[src/rtl/id_ex_forward.sv]
// ID/EX pipeline register with EX-stage operand forwarding and load-use stall detection.
// Bubbles clear every write enable; operand fields still load but are don't-care.
module id_ex_forward #(
    parameter int DW = 32,
    parameter int RW = 5
) (
    input  logic          CLK,
    input  logic          RST,
    input  logic          DVALID,
    input  logic [3:0]    DALUC,
    input  logic [DW-1:0] DA,
    input  logic [DW-1:0] DB,
    input  logic [DW-1:0] DIMM,
    input  logic [RW-1:0] DRS,
    input  logic [RW-1:0] DRT,
    input  logic [RW-1:0] DRN,
    input  logic          DUSERT,
    input  logic          DALUSRC,
    input  logic          DWREG,
    input  logic          DM2REG,
    input  logic          DWMEM,
    input  logic          FLUSH,
    input  logic          MWREG,
    input  logic [RW-1:0] MRN,
    input  logic [DW-1:0] MALU,
    input  logic          WWREG,
    input  logic [RW-1:0] WRN,
    input  logic [DW-1:0] WDATA,
    output logic          LSTALL,
    output logic          EVALID,
    output logic          EWREG,
    output logic          EM2REG,
    output logic          EWMEM,
    output logic [3:0]    EALUC,
    output logic [RW-1:0] ERN,
    output logic [DW-1:0] EXA,
    output logic [DW-1:0] EXB,
    output logic [DW-1:0] EWDATA
);

    logic [DW-1:0] ea;
    logic [DW-1:0] eb;
    logic [DW-1:0] eimm;
    logic [RW-1:0] ers;
    logic [RW-1:0] ert;
    logic          ealusrc;
    logic          bubble;
    logic [DW-1:0] fwd_a;
    logic [DW-1:0] fwd_b;

    // A load in EX whose result ID needs cannot be forwarded yet.
    assign LSTALL = EVALID & EM2REG & (ERN != '0) & DVALID &
                    ((ERN == DRS) | (DUSERT & (ERN == DRT)));

    assign bubble = LSTALL | FLUSH | ~DVALID;

    always_ff @(posedge CLK or posedge RST) begin
        if (RST) begin
            EVALID  <= 1'b0;
            EWREG   <= 1'b0;
            EM2REG  <= 1'b0;
            EWMEM   <= 1'b0;
            EALUC   <= 4'b0000;
            ERN     <= '0;
            ea      <= '0;
            eb      <= '0;
            eimm    <= '0;
            ers     <= '0;
            ert     <= '0;
            ealusrc <= 1'b0;
        end else begin
            EVALID  <= ~bubble;
            EWREG   <= ~bubble & DWREG;
            EM2REG  <= ~bubble & DM2REG;
            EWMEM   <= ~bubble & DWMEM;
            EALUC   <= DALUC;
            ERN     <= DRN;
            ea      <= DA;
            eb      <= DB;
            eimm    <= DIMM;
            ers     <= DRS;
            ert     <= DRT;
            ealusrc <= DALUSRC;
        end
    end

    // EX/MEM wins over MEM/WB; register 0 always reads its stored value.
    always_comb begin
        fwd_a = ea;
        if (MWREG && (MRN == ers) && (ers != '0))
            fwd_a = MALU;
        else if (WWREG && (WRN == ers) && (ers != '0))
            fwd_a = WDATA;

        fwd_b = eb;
        if (MWREG && (MRN == ert) && (ert != '0))
            fwd_b = MALU;
        else if (WWREG && (WRN == ert) && (ert != '0))
            fwd_b = WDATA;
    end

    assign EXA    = fwd_a;
    assign EXB    = ealusrc ? eimm : fwd_b;
    assign EWDATA = fwd_b;

endmodule

[config.mk]
export PLATFORM = ihp-sg13g2
export DESIGN_NAME = id_ex_forward
export DESIGN_NICKNAME = d
export VERILOG_FILES = /design/src/rtl/id_ex_forward.sv
export SDC_FILE = /design/constraint.sdc
export NUM_CORES = 1
export LEC_CHECK = 0
export BUFFER_PORTS_ARGS = -buffer_cell sg13g2_buf_4
export CORE_MARGIN = 20
export CORE_UTILIZATION = 24
export DETAILED_ROUTE_END_ITERATION = 10
export MAX_ROUTING_LAYER = Metal4
export PLACE_DENSITY_LB_ADDON = 0.3
export SYNTH_ARGS = -nofsm -noshare
export SYNTH_HDL_FRONTEND = slang
export SYNTH_SLANG_ARGS = --single-unit
[constraint.sdc]
create_clock -name CLK -period 8.8 [get_ports CLK]
set_input_delay 1.76 -clock CLK [delete_from_list [all_inputs] [get_ports CLK]]
set_output_delay 1.76 -clock CLK [all_outputs]
set_load 0.02 [all_outputs]
# --- After elaboration in Yosys (flattened, before gate mapping) ---
# Index checks and enable logic that the tools add are counted.
word_totals:
  ff_bits: 120
op_classes:
  eq_ne: 6
  mux: 5
  n_bitwise: 13
  n_reduce_logical: 11
ops:
  columns: ["operator", "count"]
  rows:
  - ["two-way mux 32 bit", 5]
  - ["equality test 5 bit", 6]
  - ["nonzero test 5 bit", 3]
  - ["bitwise AND 1 bit", 8]
  - ["logical AND 1 bit", 8]
  - ["OR 1 bit", 3]
  - ["NOT 1 bit", 2]

# --- Depth between registers and ports, before layout ---
# Gate-level depths: netlist of run 1.
logic_depth:
  depth_word: 8
  depth_mapped: 8
  mapped_depth_nobuf: 5

# --- Worst setup path after synthesis of run 1 ---
# OpenSTA, ideal clock, no wires.
synth_timing:
  kind: "input -> output"
  start: "input WRN[1]"
  end: "output EXB[19]"
  arrival_ns: 2.723
  t_required_ns: 7.040
  setup_slack_ns: 4.317
  cell_stages: 7
  path_cell_list: "xor2_1 or4_1 a21oi_1 buf_2 buf_4 a221oi_1 o21ai_1"
synth_via:
  elab_chain_len: 6
synth_lines:
  columns: ["item", "line", "source"]
  rows:
  - ["start, declared", "27", "input logic [RW-1:0] WRN,"]
  - ["equality test 5 bit", "98", "else if (WWREG && (WRN == ert) && (ert != '0))"]
  - ["logical AND 1 bit (2 in a row)", "98", null]
  - ["two-way mux 32 bit", "98", null]
  - ["two-way mux 32 bit", "96", "if (MWREG && (MRN == ert) && (ert != '0))"]
  - ["two-way mux 32 bit", "103", "assign EXB = ealusrc ? eimm : fwd_b;"]
  - ["end, declared", "37", "output logic [DW-1:0] EXB,"]
# Every way passes these cells.

# --- Worst setup path after layout of run 1 ---
layout_timing:
  start: "input WRN[4]"
  end: "output EXB[24]"
# The elaborated chain is that of the path after synthesis.

==> impl_metrics.py, run 1 <==
metrics = {
    "floorplan": {
        "num_tap_cells": 0,
        "die_y_um": 249,
        "rows": 54,
        "initial_core_util_pct": 24.6,
        "fp.dieW_um": 249,
        "ios": 310,
        "coreArea_sq_um": 42500,
        "dieArea_sq_um": 61800,
    },
    "synthesis": {
        "synthFlopType": "dfrbpq_1",
        "syn_area_sq_um": 10500,
        "postSynthAreaPerCell_sq_um": 20.0,
        "synth_top_cell_area_share_pct": 56.3,
        "synth_top_cell_by_area": "dfrbpq_1",
        "netlist_top_cells_area": "dfrbpq_1 56%, mux2_1 12%, o21ai_1 5.1%",
        "ys_ff_latch": 120,
        "synth_cell_types": 27,
        "yosys_warnings": 1,
        "syn_inst": 523,
        "ys_seq_area_share_pct": 56.3,
        "syn-num-nets": 723,
    },
    "pwr": {
        "p_leak_nw": 1770,
        "finalPower_mw": 1.70,
        "vdd_drop_max_mv": 3.16,
        "pwr_density_cell_nw_per_um2": 103,
    },
    "finish": {
        "final_common_cell": "buf_4",
        "diodes": 0,
        "stdcell_area_sq_um": 16600,
        "final_cells": 913,
        "final_nets": 1107,
        "syn2layout_area_growth_pct": 58.6,
        "drive_gt1_share_pct": 39.6,
        "final_cell_mix": "309 x buf_4, 120 x dfrbpq_1, 67 x mux2_1",
    },
    "run": {
        "cap_violations": 0,
    },
    "routing": {
        "drtIter0Drc": 248,
        "drc": 0,
        "vias": 5300,
        "vias_per_cell": 5.81,
        "drt_pre_antenna_iters": 4,
        "wirelength_mm": 36.5,
        "postRouteAntennaNets": 0,
        "route.detailed.wl_per_inst_um": 39.9,
    },
    "setup_path": {
        "ff2ff_setup_slack_ps": 7750,
        "reg2regPathDepth": 5,
        "crit_path_start": "WRN[4]",
        "path_class": "in2out",
        "cp-end-kind": "output port",
        "crit_required_ps": 7040,
        "cp-endpoint": "EXB[24]",
        "arrival_ps": 3500,
        "cp_max_fo": 8,
        "rr_startpoint": "ERN[0]$_DFF_PP0_",
        "cp-start-kind": "input port",
        "r2r_end": "EWMEM$_DFF_PP0_",
    },
    "global_routing": {
        "track_usage_pct": 10.7,
        "grt_pass1_vias": 5740,
        "antenna_found_initial": 0,
        "grt_start_max_net_pins": 17,
        "overflow": 0,
        "grt_pass1_wl_mm": 50.7,
    },
    "placement": {
        "finalWeightedCongestion": 0.774,
        "port_buffers": 309,
        "placed_cells": 856,
        "hpwl_mm": 31.0,
        "dpl_cell_area_sq_um": 15000,
    },
    "clocking": {
        "clk_latency_ps": 360,
        "clock_path_buffers": 3,
        "cts_resized": 0,
        "cts.clk_slew.worst_paths_ps": 20,
        "h-tree-depth": 5,
        "cts_setup_buffers": 0,
        "cts_tree": "built",
        "holdBufCountCts": 0,
        "clock-root-buffer": "buf_8",
        "clock_sinks": 120,
        "numCtsBuffers": 49,
    },
    "hold_path": {
        "min_path_type": "reg2reg",
        "holdPathStages": 3,
    },
    "timing": {
        "min_period_ps": 5260,
        "finalClockSkew_ps": 1.92,
        "setup_viol": 0,
        "finalHoldViolCount": 0,
        "rsz0062_at_grt": "no",
        "drv_fanout": 1,
        "setup_tns_ps": 0,
        "post-route-period-util_pct": 59.8,
        "worstMarginPinSlew_ps": 571,
        "slew_headroom_pct": 77.2,
        "max_freq_mhz": 190,
        "drv_slew": 0,
    },
    "outcome": {
        "outcome": "finished, violations left",
        "failed_checks": "max-fanout violations",
    },
}
registers in the layout (all words and copies together) (netlist names):
signal and flops:
EWMEM 1, eimm 32, ers 5, ealusrc 1, ea 32, EVALID 1
EM2REG 1, ERN 5, eb 32, EWREG 1, ert 5, EALUC 4
worst min path at each step:
stage	startpoint	slack, ps	endpoint
3_3_place_gp	EVALID$_DFF_PP0_	440	EVALID$_DFF_PP0_
2_1_floorplan	EVALID$_DFF_PP0_	460	EVALID$_DFF_PP0_
4_1_cts	EM2REG$_DFF_PP0_	470	EVALID$_DFF_PP0_
3_5_place_dp	EM2REG$_DFF_PP0_	460	EVALID$_DFF_PP0_
6_report	EM2REG$_DFF_PP0_	470	EVALID$_DFF_PP0_
5_1_grt	EVALID$_DFF_PP0_	500	EVALID$_DFF_PP0_
cells by family (layout without fill, tap and decap cells):
| logic type | count (synthesis) | after routing | synth area share, % |
|---|---|---|---|
| multiplexers | 67 | 67 | 11.6 |
| AO/OA/AOI/OAI | 130 | 130 | 13.1 |
| AND/OR/NAND/NOR | 93 | 93 | 9.01 |
| XOR/XNOR | 30 | 30 | 4.17 |
| buffers and inverters | 83 | 473 | 5.82 |
| flip-flops | 120 | 120 | 56.3 |
synth_stat cells (2+ instances only):
master	n
xnor2_1	4
xor2_1	26
nor4_2	3
a21o_1	3
nor2_1	5
a221oi_1	31
nand2_1	35
a21oi_1	30
mux2_1	67
o21ai_1	59
buf_4	7
nor4_1	8
nand2b_1	2
or2_1	2
a22oi_1	7
nand4_1	3
inv_1	44
and3_1	29
dfrbpq_1	120
buf_2	10
and2_1	2
buf_1	21
metal layers:
metal / up-vias / track usage (%) / wire length, um
Metal1: 2725 / - / -
Metal2: 2479 / 18.0 / 18200
Metal4: 0 / 0.0284 / 689
Metal3: 96 / 13.4 / 17600
Metal5: - / - / 0
where the power goes:
part	switching (mW)	total [mW]	internal, mW
combinational	0.0899	0.193	0.103
sequential	0.00729	0.755	0.747
clock	0.213	0.755	0.540
critical path, stage by stage:
cell	delay [ps]
buf_4	70
or2_1	120
a221oi_1	410
nand2_2	160
buf_1	170
buf_1	190
buf_1	170
a221oi_1	220
o21ai_1	120
buf_4	110
stage by stage:
step / utilization (%) / hold WS (ps) / setup WS [ps]
finish: 39.0 / 469 / 3540
global placement: 35.3 / 438 / 3550
global route: 39.0 / 496 / 3330
floorplan: - / 456 / 4320
CTS: 39.0 / 470 / 3510
detailed placement: 35.3 / 461 / 3530
final cells by class:
type / count / area (sq um)
Timing Repair Buffer: 372 / 4940
Inverter: 44 / 240
Fill cell: 2643 / 25900
Sequential cell: 120 / 5880
Clock inverter: 8 / 43.5
Clock buffer: 49 / 1500
Multi-Input combinational cell: 320 / 3960
No activity file was read; power rests on OpenSTA's default activity.
==> run 2, diff against run 1 <==
==> constraint.sdc (replaced) <==
create_clock -name CLK -period 4.3 [get_ports CLK]
set_input_delay 0.86 -clock CLK [delete_from_list [all_inputs] [get_ports CLK]]
set_output_delay 0.86 -clock CLK [all_outputs]
set_load 0.02 [all_outputs]
==> run 2 against run 1 <==
Net effect:
- register-to-register slack worse by 4500 ps
- worst hold slack worse by 14 ps
- sequential cell count unchanged
- largest cell class unchanged
- core utilization up 0.094 points
- combinational power up 100%
- clock power up 110%
- the flow still finishes with violations (max-fanout violations)
- non-clock buffer count up 5
- count of clock-buffer cells in the layout unchanged
- setup slack worse by 2600 ps
- clock skew down 0.65 ps
- critical path depth down 2
==> impl_metrics.py, run 2 (synthesized netlist as in run 1, its figures left out) <==
metrics = {
    "finish": {
        "final_nets": 1112,
        "top_regs": "ea: 32 flops, eb: 32 flops, eimm: 32 flops",
        "fill_cells": 2637,
        "diodes": 0,
        "syn2layout_area_growth_pct": 59.0,
        "multi_input_area_sq_um": 3960,
        "layout.area.seq_sq_um": 5880,
        "stdcell_area_sq_um": 16600,
        "drive_gt1_share_pct": 39.7,
        "final_cell_mix": "309 x buf_4, 120 x dfrbpq_1, 67 x mux2_1",
        "final_common_cell": "buf_4",
    },
    "timing": {
        "rsz0062_at_grt": "no",
        "setup_viol": 0,
        "setup_tns_ps": 0,
        "worstMarginPinSlew_ps": 600,
        "finalClockSkew_ps": 1.27,
        "min_period_ps": 3380,
        "drv_fanout": 1,
        "slew_headroom_pct": 76.1,
        "max_freq_mhz": 296,
        "drv_slew": 0,
        "finalHoldViolCount": 0,
        "post-route-period-util_pct": 78.7,
    },
    "floorplan": {
        "initial_core_util_pct": 24.6,
        "coreArea_sq_um": 42500,
        "dieArea_sq_um": 61800,
        "die_y_um": 249,
        "fp.dieW_um": 249,
        "num_tap_cells": 0,
        "rows": 54,
        "ios": 310,
    },
    "global_routing": {
        "grt_pass1_wl_mm": 50.9,
        "grt_pass1_vias": 5969,
        "track_usage_pct": 10.7,
        "grt_start_max_net_pins": 17,
        "overflow": 0,
        "antenna_found_initial": 0,
    },
    "clocking": {
        "clock-root-buffer": "buf_8",
        "cts_resized": 0,
        "cts_tree": "built",
        "clk_latency_ps": 370,
        "holdBufCountCts": 0,
        "numCtsBuffers": 49,
        "clock_path_buffers": 3,
        "cts_setup_buffers": 0,
        "h-tree-depth": 5,
        "clock_sinks": 120,
        "cts.clk_slew.worst_paths_ps": 20,
    },
    "outcome": {
        "failed_checks": "max-fanout violations",
        "outcome": "finished, violations left",
    },
    "setup_path": {
        "cp_max_fo": 8,
        "arrival_ps": 2520,
        "path_class": "in2out",
        "cp-end-kind": "output port",
        "cp-start-kind": "input port",
        "crit_required_ps": 3440,
    },
    "routing": {
        "route.detailed.wl_per_inst_um": 39.5,
        "drt_pre_antenna_iters": 4,
        "postRouteAntennaNets": 0,
        "drtIter0Drc": 233,
        "vias": 5374,
        "drc": 0,
        "wirelength_mm": 36.2,
        "vias_per_cell": 5.85,
    },
    "pwr": {
        "finalPower_mw": 3.49,
        "p_leak_nw": 1770,
        "vdd_drop_max_mv": 2.14,
        "pwr_density_cell_nw_per_um2": 210,
    },
    "hold_path": {
        "min_path_type": "reg2reg",
    },
    "placement": {
        "dpl_cell_area_sq_um": 15100,
        "hpwl_mm": 30.7,
        "port_buffers": 309,
        "finalWeightedCongestion": 0.771,
    },
    "run": {
        "cap_violations": 0,
    },
}
==> run 2: changes by cell type in the layout (fill, tap and decap cells not counted) <==
cell and delta:
buf_1 +3, buf_2 +2
==> run 2: report_power, final <==
group	internal (mW)	switching [mW]	total, mW
registers	1.53	0.0152	1.54
logic	0.212	0.184	0.395
clock network	1.11	0.439	1.55
total	2.85	0.638	3.49
==> run 2: final timing paths <==
kind / start / end / slack [ps] / cells past startpoint
min in group asynchronous: RST / ERN[4]$_DFF_PP0_ / 830 / 2
max in group asynchronous: RST / eb[27]$_DFF_PP0_ / 2540 / 6
min: EVALID$_DFF_PP0_ / EVALID$_DFF_PP0_ / 450 / 3
min reg2reg: EVALID$_DFF_PP0_ / EVALID$_DFF_PP0_ / 450 / 3
max: WRN[1] / EXB[3] / 920 / 8
max reg2reg: ERN[0]$_DFF_PP0_ / EWREG$_DFF_PP0_ / 3210 / 5
==> run 2: cell type report <==
| cell class | instances | area share [%] |
|---|---|---|
| Clock inverter | 8 | 0.262 |
| Inverter | 44 | 1.44 |
| Clock buffer | 49 | 9.05 |
| Timing Repair Buffer | 377 | 30.0 |
| Sequential cell | 120 | 35.4 |
| Multi-Input combinational cell | 320 | 23.9 |
==> run 2: critical path: stages <==
cell	delay, ps
buf_4	70
xor2_1	130
or4_1	210
a21oi_1	470
buf_1	300
a221oi_1	180
o21ai_1	150
buf_4	140
==> run 2: per-stage QoR <==
step,cells,hold WS (ps),utilization (%),worst slack (ps)
global route,918,498,39.1,801
CTS,918,452,39.1,954
floorplan,523,456,-,1180
global placement,861,438,35.4,953
finish,918,455,39.1,918
detailed placement,861,440,35.4,957
==> run 2: metal layers <==
metal | routed length, um | up-vias | track usage [%]
Metal4 | 501 | 0 | 0
Metal3 | 18000 | 102 | 13.7
Metal2 | 17700 | 2534 | 17.6
Metal5 | 0 | - | -
Metal1 | - | 2738 | -
==> run 3, diff against run 2 <==
--- a/config.mk
+++ b/config.mk
@@ -5,6 +5,7 @@
 export SDC_FILE = /design/constraint.sdc
 export NUM_CORES = 1
 export LEC_CHECK = 0
+export ABC_AREA = 1
 export BUFFER_PORTS_ARGS = -buffer_cell sg13g2_buf_4
 export CORE_MARGIN = 20
 export CORE_UTILIZATION = 24
==> constraint.sdc (replaced) <==
create_clock -name CLK -period 3 [get_ports CLK]
set_input_delay 0.6 -clock CLK [delete_from_list [all_inputs] [get_ports CLK]]
set_output_delay 0.6 -clock CLK [all_outputs]
set_load 0.02 [all_outputs]
==> run 3 against run 2 <==
Net effect:
- setup slack got worse by 510 ps
- sequential power rose by 44%
- combinational power rose by 51%
- final area rose by 3.8%
- first-iteration DRC count rose by 9.0%
- synthesized area rose by 7.3%
- die area rose by 6.1%
- register-to-register slack got worse by 1200 ps
- sequential share of layout area fell by 1.3 points
- the flow still finishes with violations (max-fanout violations)
==> impl_metrics.py, run 3 <==
metrics = {
    "pwr": {
        "p_leak_nw": 1930,
        "vdd_drop_max_mv": 9.29,
        "pwr_density_cell_nw_per_um2": 293,
    },
    "finish": {
        "drive_gt1_share_pct": 37.5,
        "multi_input_area_sq_um": 4560,
        "final_cell_mix": "311 x buf_4, 147 x nand2_1, 134 x nand3_1",
        "diodes": 0,
        "fin_util_pct": 37.7,
        "layout.area.seq_sq_um": 5880,
        "final_cells": 1095,
        "fill_cells": 2921,
        "final_common_cell": "buf_4",
        "syn2layout_area_growth_pct": 53.6,
        "final_nets": 1289,
        "top_regs": "ea: 32 flops, eb: 32 flops, eimm: 32 flops",
        "stdcell_area_sq_um": 17200,
    },
    "placement": {
        "dpl_cell_area_sq_um": 15700,
        "hpwl_mm": 31.9,
        "dp_slack_ps": 362,
        "placed_cells": 1038,
        "port_buffers": 309,
        "finalWeightedCongestion": 0.775,
    },
    "routing": {
        "vias_per_cell": 5.34,
        "drt_pre_antenna_iters": 4,
        "drtIter0Drc": 254,
        "drc": 0,
        "vias": 5849,
        "postRouteAntennaNets": 0,
        "wirelength_mm": 38.2,
        "route.detailed.wl_per_inst_um": 34.9,
    },
    "setup_path": {
        "arrival_ps": 2000,
        "cp-start-kind": "input port",
        "path_buf_inv": 5,
        "cp-end-kind": "output port",
        "worst-path-stages": 12,
        "r2r_end": "EWREG$_DFF_PP0_",
        "reg2regPathDepth": 6,
        "crit_slowest_cell": "buf_1",
        "crit_top_cell": "nand3_1",
        "crit_required_ps": 2400,
        "cp-endpoint": "EXB[12]",
        "crit_path_max_incr_delay_ps": 330,
        "crit_path_start": "WRN[2]",
        "cp_max_fo": 8,
        "path_class": "in2out",
        "ff2ff_setup_slack_ps": 1970,
        "worst_path_dominant_cell_family": "buffers and inverters",
        "crit_chain": "buf_4 > inv_1 > nand2_1 > nand3_1 > nor2_1 > buf_1 > buf_1 > nand3_1 > nand3_1 > nand3_1 > nand2_1 > buf_4",
        "rr_startpoint": "ERN[3]$_DFF_PP0_",
    },
    "clocking": {
        "holdBufCountCts": 0,
        "clk_latency_ps": 360,
        "cts_tree": "built",
        "cts.clk_slew.worst_paths_ps": 30,
        "cts_setup_buffers": 0,
        "clock-root-buffer": "buf_8",
        "h-tree-depth": 5,
        "cts_resized": 0,
        "clock_path_buffers": 3,
        "clock_sinks": 120,
        "numCtsBuffers": 49,
    },
    "timing": {
        "post-route-period-util_pct": 86.5,
        "setup_tns_ps": 0,
        "max_freq_mhz": 385,
        "finalHoldViolCount": 0,
        "setup_viol": 0,
        "worstMarginPinSlew_ps": 329,
        "layout_setup_ws_ps": 404,
        "finalClockSkew_ps": 1.44,
        "rsz0062_at_grt": "no",
        "slew_headroom_pct": 86.9,
        "drv_fanout": 1,
        "min_period_ps": 2600,
        "drv_slew": 0,
    },
    "outcome": {
        "failed_checks": "max-fanout violations",
        "outcome": "finished, violations left",
    },
    "synthesis": {
        "yosysMostFrequentCell": "nand2_1",
        "synthFlopType": "dfrbpq_1",
        "syn_area_sq_um": 11200,
        "syn-num-nets": 884,
        "synth_top_cell_by_area": "dfrbpq_1",
        "yosys_warnings": 1,
        "ys_ff_latch": 120,
        "synth_top_cell_area_share_pct": 52.4,
        "syn_inst": 684,
        "synthTopCellsByCount": "147 x nand2_1, 134 x nand3_1, 120 x dfrbpq_1, 73 x nand2b_1, 34 x nand2_2",
        "postSynthAreaPerCell_sq_um": 16.4,
        "synth_cell_types": 26,
        "netlist_top_cells_area": "dfrbpq_1 52%, nand3_1 11%, nand2_1 9.5%",
        "ys_seq_area_share_pct": 52.4,
    },
    "floorplan": {
        "fp.dieW_um": 256,
        "coreArea_sq_um": 45700,
        "dieArea_sq_um": 65600,
        "num_tap_cells": 0,
        "rows": 56,
        "initial_core_util_pct": 24.5,
        "ios": 310,
        "die_y_um": 256,
    },
    "hold_path": {
        "min_path_type": "in2reg",
    },
    "global_routing": {
        "overflow": 0,
        "grt_pass1_wl_mm": 54.0,
        "grt_pass1_vias": 6606,
        "antenna_found_initial": 0,
        "track_usage_pct": 10.6,
        "grt_start_max_net_pins": 17,
    },
    "run": {
        "cap_violations": 0,
    },
}
run 3: cell types whose count changed in the layout (fill, tap and decap cells not counted), moves of 30 or more:
| cell | before | now |
|---|---|---|
| nand3_1 | 0 | 134 |
| nand2_1 | 35 | 147 |
| nand2b_1 | 2 | 73 |
| mux2_1 | 67 | 0 |
| o21ai_1 | 59 | 4 |
| nand2_2 | 1 | 34 |
| nand3b_1 | 0 | 32 |
| a221oi_1 | 31 | 0 |
| and2_1 | 2 | 32 |
run 3: how the worst min path moves through the flow:
stage	from	to	slack, ps	cells after the start
after CTS	DIMM[12]	eimm[12]$_DFF_PP0_	290	1
after global placement	EVALID$_DFF_PP0_	EVALID$_DFF_PP0_	470	4
after global routing	DB[1]	eb[1]$_DFF_PP0_	280	1
after floorplan	EVALID$_DFF_PP0_	EVALID$_DFF_PP0_	530	4
final	DIMM[8]	eimm[8]$_DFF_PP0_	320	1
after detailed placement	EVALID$_DFF_PP0_	EVALID$_DFF_PP0_	480	4
run 3: logic make-up after synthesis:
kind of cell,count (synthesis),synth area share [%]
flops,120,52.4
xor+xnor,14,1.81
buf+inv,61,6.99
compound gates,10,0.905
simple gates,479,37.9
run 3: power breakdown:
| group | total [mW] | switching, mW | internal (mW) |
|---|---|---|---|
| combinational | 0.597 | 0.279 | 0.318 |
| sequential | 2.21 | 0.0219 | 2.19 |
| clock | 2.23 | 0.645 | 1.59 |
| total | 5.04 | 0.947 | 4.10 |
run 3: worst register-to-register path: stages (launching register included):
cell and delay [ps]:
dfrbpq_1 240, nand2b_1 110, nand4_1 110, nor3_1 120, nor2_1 60, nor2b_1 180, nor3_1 70
run 3: layout make-up:
class	instances	area share, %
sequential	120	34.1
clock buffer	49	8.73
inverter	20	0.674
timing repair buffer	395	29.8
clock inverter	8	0.253
multi-input combinational	503	26.4
run 3: metal layers:
metal | GRT usage (%) | part of all wire (%) | up-vias | wire, um
Metal5 | - | 0 | - | 0
Metal4 | 0.00665 | 0.58 | 0 | 220
Metal3 | 14.6 | 53 | 50 | 20400
Metal2 | 16.2 | 46 | 2652 | 17600
Metal1 | - | - | 3147 | -
run 3: through the flow:
stage / hold WS (ps) / total power, mW
final: 318 / 5.04
after global routing: 280 / 5.21
after CTS: 291 / 5.08
after detailed placement: 476 / 2.83
after global placement: 475 / 2.83
after floorplan: 534 / 2.50
